`config.mk`:
```
export PLATFORM = ihp-sg13g2
export DESIGN_NAME = syscall_monitor
export DESIGN_NICKNAME = d
export VERILOG_FILES = /design/src/rtl/syscall_monitor.sv
export SDC_FILE = /design/constraint.sdc
export NUM_CORES = 1
export LEC_CHECK = 0
export ABC_AREA = 1
export BUFFER_PORTS_ARGS = -buffer_cell sg13g2_buf_2
export CAP_MARGIN = 5
export CORE_AREA = 18 18 359 362
export CTS_CLUSTER_SIZE = 6
export DETAILED_ROUTE_END_ITERATION = 7
export DIE_AREA = 0 0 377 380
export PLACE_DENSITY_LB_ADDON = 0.12
export SYNTH_ARGS = -nofsm -noshare
export SYNTH_HDL_FRONTEND = slang
export SYNTH_SLANG_ARGS = --single-unit
```
`constraint.sdc`:
```
create_clock -name clk -period 2.2 [get_ports clk]
set_input_delay 0.33 -clock clk [delete_from_list [all_inputs] [get_ports clk]]
set_output_delay 0.33 -clock clk [all_outputs]
set_load 0.01 [all_outputs]
```
`src/rtl/syscall_monitor.sv`:
```
// Syscall monitor: watches retired register state for print/exit syscalls and buffers
// header/data records in a first-word-fall-through FIFO. Optional timestamps: SYSMON_TIMESTAMP_EN.
module syscall_monitor #(
  parameter int DATA_W     = 32,
  parameter int NREG       = 32,
  parameter int FIFO_DEPTH = 8,
  parameter int CODE_REG   = 2,
  parameter int DATA_REG   = 20
) (
  input  logic                   clk,
  input  logic                   rst,
  input  logic [NREG*DATA_W-1:0] reg_bus,
  input  logic                   retire,
  output logic                   out_valid,
  input  logic                   out_ready,
  output logic                   out_hdr,
  output logic [DATA_W-1:0]      out_data,
  output logic [31:0]            out_ts,
  output logic                   halt,
  output logic                   done,
  output logic                   overflow
);

  localparam int AW = (FIFO_DEPTH > 1) ? $clog2(FIFO_DEPTH) : 1;
  localparam int CW = AW + 1;

  typedef enum logic [1:0] {IDLE, STREAM, HALTED} state_t;

  state_t              state_q, state_d;
  logic [DATA_W-1:0]   last_dat_q, last_dat_d;
  logic                last_vld_q, last_vld_d;
  logic                overflow_q, overflow_d;
  logic [AW-1:0]       wr_ptr_q, rd_ptr_q;
  logic [CW-1:0]       count_q, count_d;
  logic [DATA_W:0]     rec_mem [FIFO_DEPTH];

  logic [DATA_W-1:0]   code, dat;
  logic                push, push_hdr, push_ok, pop, empty, full;
  logic                unused_bus;

  assign code       = reg_bus[DATA_W*CODE_REG +: DATA_W];
  assign dat        = reg_bus[DATA_W*DATA_REG +: DATA_W];
  assign unused_bus = ^reg_bus;

  always_comb begin
    state_d    = state_q;
    last_dat_d = last_dat_q;
    last_vld_d = last_vld_q;
    push       = 1'b0;
    push_hdr   = 1'b0;
    if (retire) begin
      case (state_q)
        IDLE: begin
          if (code == DATA_W'(1)) begin
            push       = 1'b1;
            push_hdr   = 1'b1;
            last_vld_d = 1'b0;
            state_d    = STREAM;
          end else if (code == DATA_W'(3)) begin
            state_d = HALTED;
          end
        end
        STREAM: begin
          if (code == DATA_W'(1)) begin
            push       = 1'b1;
            push_hdr   = 1'b1;
            last_vld_d = 1'b0;
          end else if (code == DATA_W'(2)) begin
            // Only value changes are recorded; the first sample after a header always is.
            if (!last_vld_q || dat != last_dat_q) begin
              push       = 1'b1;
              last_dat_d = dat;
              last_vld_d = 1'b1;
            end
          end else if (code == DATA_W'(3)) begin
            state_d = HALTED;
          end
        end
        default: ;
      endcase
    end
  end

  assign empty      = (count_q == '0);
  assign full       = (count_q == CW'(FIFO_DEPTH));
  assign pop        = !empty && out_ready;
  assign push_ok    = push && (!full || pop);
  assign overflow_d = overflow_q | (push && full && !pop);
  assign count_d    = count_q + CW'(push_ok) - CW'(pop);

  always_ff @(posedge clk or negedge rst) begin
    if (!rst) begin
      state_q    <= IDLE;
      last_dat_q <= '0;
      last_vld_q <= 1'b0;
      overflow_q <= 1'b0;
      wr_ptr_q   <= '0;
      rd_ptr_q   <= '0;
      count_q    <= '0;
    end else begin
      state_q    <= state_d;
      last_dat_q <= last_dat_d;
      last_vld_q <= last_vld_d;
      overflow_q <= overflow_d;
      count_q    <= count_d;
      if (push_ok) wr_ptr_q <= wr_ptr_q + AW'(1);
      if (pop)     rd_ptr_q <= rd_ptr_q + AW'(1);
    end
  end

  always_ff @(posedge clk) begin
    if (push_ok) rec_mem[wr_ptr_q] <= {push_hdr, (push_hdr ? {DATA_W{1'b0}} : dat)};
  end

  // Head fields are masked while empty so nothing stale leaks out after reset.
  assign out_valid = !empty;
  assign out_hdr   = empty ? 1'b0 : rec_mem[rd_ptr_q][DATA_W];
  assign out_data  = empty ? '0 : rec_mem[rd_ptr_q][DATA_W-1:0];
  assign halt      = (state_q == HALTED);
  assign done      = (state_q == HALTED) && empty;
  assign overflow  = overflow_q;

`ifdef SYSMON_TIMESTAMP_EN
  logic [31:0] cyc_q;
  logic [31:0] ts_mem [FIFO_DEPTH];

  always_ff @(posedge clk or negedge rst) begin
    if (!rst) cyc_q <= '0;
    else      cyc_q <= cyc_q + 32'd1;
  end

  always_ff @(posedge clk) begin
    if (push_ok) ts_mem[wr_ptr_q] <= cyc_q;
  end

  assign out_ts = empty ? 32'd0 : ts_mem[rd_ptr_q];
`else
  assign out_ts = 32'd0;
`endif

endmodule

```
==> metrics.md <==
| Metric | Value |
|---|---|
| Crit path required time | 1870 ps |
| F_max | 502 MHz |
| Avg Cell Area, Syn | 16.0 um^2 |
| Skew-Pair Late Insertion Delay | 290 ps |
| CP startpoint | rd_ptr_q[0] |
| Netlist cell types | 29 |
| Post-DP Area | 0.0317 mm^2 |
| Sequential fraction of the synthesis area | 55.6% |
| Clk slew on worst S/H paths | 20 ps |
| Register bit total from synthesis | 310 |
| Slew headroom | 83.2% |
| Metal3 usage | 10.6% |
| Reg-to-reg critical path startpoint | last_dat_q[16] |
| Worst Setup Start Kind | flop |
| Pwr dens | 497 mW/mm^2 |
| IO Pins | 1097 |
| Metal3 WL | 31600 um |
| CP peak stage delay | 240 ps |
| Top Usage Layer GRT | Metal2 |
| DR WL/cell | 28.5 um |
| Die X | 377 um |
| Max Fanout on Critical Path | 8 |
| Residual DRC count | 0 |
| Tapcell count | 0 |
| # diodes | 0 |
| CTS Buf Count | 61 |
| Die area | 0.143 mm^2 |
| Worst Skew | 8.14 ps |
| Cell taking the most area after synthesis | dfrbpq_1 |
| Final period utilization | 90.6% |
| Hold Crit Class | input pin to flop |
| Worst-case reg-to-reg path depth | 18 |
| Area delta synth->final | 26.7% |
| Cell mode on critical path | buf_2 |
| CTS tree | built |
| Clk buf depth | 3 |
| CTS sink cnt | 310 |
| Fin. Hold Viols | 0 |
| WL final | 64600 um |
| GRT Util Overall | 5.92% |
| Family with the most delay on the worst path | buffers and inverters |
| DR WL Metal4 | 204 um |
| 1st-iter DRT viols | 433 |
| Hold path startpoint | reg_bus[643] |
| Final layout net count | 3288 |
| Internal power | 0.0131 W |
| Vias per cell | 5.40 |
| Root Driver | buf_16 |
| Cell Area, Synth | 0.0273 mm^2 |
| Leakage Power | 5240 nW |
| Worst hold slack | 252 ps |
| Die Y-Extent | 380 um |
| Critical-path cell list | buf_2 -> nor2_1 -> buf_1 -> buf_2 -> a21oi_1 -> nand3_1 -> and3_1 -> buf_2 |
| Syn Inst Count | 1712 |
| Slowest CP cell | buf_1 |
| First-pass GRT wire length | 96700 um |
| RSZ-0062 raised after global routing | false |
| Top cell type's share of synthesized area | 55.6% |
| Final antenna-violating net count | 0 |
| Buf+Inv Stages, Crit Path | 4 |
| Clk pwr share | 36.4% |
| Top cells by area, synth | dfrbpq_1 56%, o21ai_1 8.7%, nand2_1 7.5% |
| CP Capture Type | output pin |
| Max_cap viols | 0 |
| GRT Metal2 Usage | 13.3% |
| Dpl hpwl | 50500 um |
| R2R setup slack | 290 ps |
| Largest net degree at the start of global routing | 9 |
| Register share of total power | 44.7% |
| Number of global-route vias before repair | 13356 |
| FP Rows | 90 |
| P_sw | 0.00411 W |
| Router iterations before antenna repair | 4 |
| Synthesis warning total | 1 |
| Hold Crit Depth | 3 |
| Outcome | finished clean |
| Grt Metal4 use | 0% |
| Hold EP | last_dat_q[3] |
| R2R Path End | rec_mem[7][2] |
| H-tree lvl count | 3 |
| Placer Congestion | 0.538 |
| Port Buffers | 104 |
| Critical path arrival | 1660 ps |
| Hold Buf Count CTS | 0 |
| CORE AREA | 0.116 mm^2 |
| Pins over their slew limit | 0 |
| Initial antenna violation count | 0 |
| Final worst path period need | 1990 ps |
| Routed Metal2 length | 32800 um |
| Switching part of the total | 23.9% |
| Initial Util | 23.6% |
| Comb pwr share | 18.9% |
| Setup CP Type | flop to output pin |
| Measured slew at the worst slew-check pin | 420 ps |
| Max-fanout violation count | 0 |
| Vias | 12223 |
| Fraction of layout cells with a size suffix above 1 | 12.0% |
| VDD IR-drop max | 10.6 mV |
| Post-route cell area | 0.0346 mm^2 |
| # setup viols final | 0 |
| GRT Residual Overflow | 0 |
## sequential cells by signal, indices dropped and copies added (netlist names)
signal / flops
wr_ptr_q: 3
rec_mem: 264
rd_ptr_q: 3
last_dat_q: 32
overflow: 1
last_vld_q: 1
count_q: 4
state_q: 2
## worst max-delay path by stage
stage                     endpoint  slack, ps  depth (start not counted)
detailed placement   rec_mem[1][4]       -110                         14
floorplan           rec_mem[3][30]        490                         15
finish                     out_hdr        210                          8
global route         rec_mem[7][7]          4                         18
CTS                   out_data[26]          8                          8
global placement    rec_mem[1][17]        -80                         17
## final cells by class
type | count | area (um^2)
fillers | 7779 | 81100
flip-flops and latches | 310 | 15200
multi-input cells | 1121 | 10100
repair buffers | 339 | 3530
clock buffers | 65 | 2950
tie cells | 296 | 2150
inverters | 131 | 720
clock inverters | 1 | 7.26
## tightest hold or removal path: stages
cell	delay (ps)
buf_2	70
inv_1	50
o21ai_1	60
## timing repair
item / CTS / global route
setup buffers: 0 / 1
resized for setup: 4 / 9
gates cloned: 0 / 0
endpoints found under the setup margin: 8 / 31
## cells by family (layout without fill, tap and decap cells)
kind of cell,count (synthesis),in the layout,share of synthesized area (%)
AO/OA/AOI/OAI,397,397,13.5
other,2,296,0.0531
AND/OR/NAND/NOR,666,666,19.8
flip-flops,310,310,55.6
multiplexers,41,41,2.72
XOR/XNOR,17,17,0.903
buffers and inverters,279,536,7.42
## per-layer routing
metal / share of wire (%) / vias to the layer above
Metal1: - / 6693
Metal2: 51 / 5497
Metal3: 49 / 33
Metal4: 0.32 / 0
Metal5: 0 / -
## stage by stage
step	setup TNS, ps	worst slack (ps)	std cells	utilization, %	power [W]
2_1_floorplan	0	487	2006	-	0.00949
3_3_place_gp	-2500	-81.3	2194	27.3	0.0111
3_5_place_dp	-3390	-110	2196	27.3	0.0111
4_1_cts	0	8.39	2262	29.9	0.0175
5_1_grt	0	3.96	2263	29.9	0.0181
6_report	0	207	2263	29.9	0.0172
## Yosys cell counts
cell type  instances
o21ai_1          262
nor2_1           143
dfrbpq_1         310
xor2_1             3
nand3_1          116
buf_8              8
inv_4              1
buf_4              8
nand2_2            2
mux2_1            41
tielo              1
a22oi_1           50
nand4_1            4
a21oi_1           84
nor2_2             1
nor2b_1           10
nor4_2             1
nand2_1          283
nand2b_1          68
a21o_1             1
tiehi              1
inv_2              1
nand2b_2           1
and3_1            33
buf_2             25
xnor2_1           14
nor3_1             4
buf_1            107
inv_1            129
## layout by cell type (no fill, tap or decap), drive strengths merged
| cell type | count |
|---|---|
| buf | 404 |
| a21oi | 84 |
| nand3 | 116 |
| o21ai | 262 |
| nand4 | 4 |
| nor4 | 1 |
| nand2b | 69 |
| dfrbpq | 310 |
| xor2 | 3 |
| xnor2 | 14 |
| tiehi | 264 |
| nand2 | 285 |
| a21o | 1 |
| nor2b | 10 |
| a22oi | 50 |
| inv | 132 |
| nor2 | 144 |
| and3 | 33 |
| nor3 | 4 |
| tielo | 32 |
| mux2 | 41 |
## power groups by stage
stage / Combinational, W / Clock, W / Sequential [W]
after CTS: 0.00340 / 0.00636 / 0.00770
final: 0.00325 / 0.00626 / 0.00770
after detailed placement: 0.00338 / 0 / 0.00776
after floorplan: 0.00177 / 0 / 0.00772
after global routing: 0.00377 / 0.00658 / 0.00771
after global placement: 0.00339 / 0 / 0.00776
Note: power is estimated with default switching activity, not from simulation.
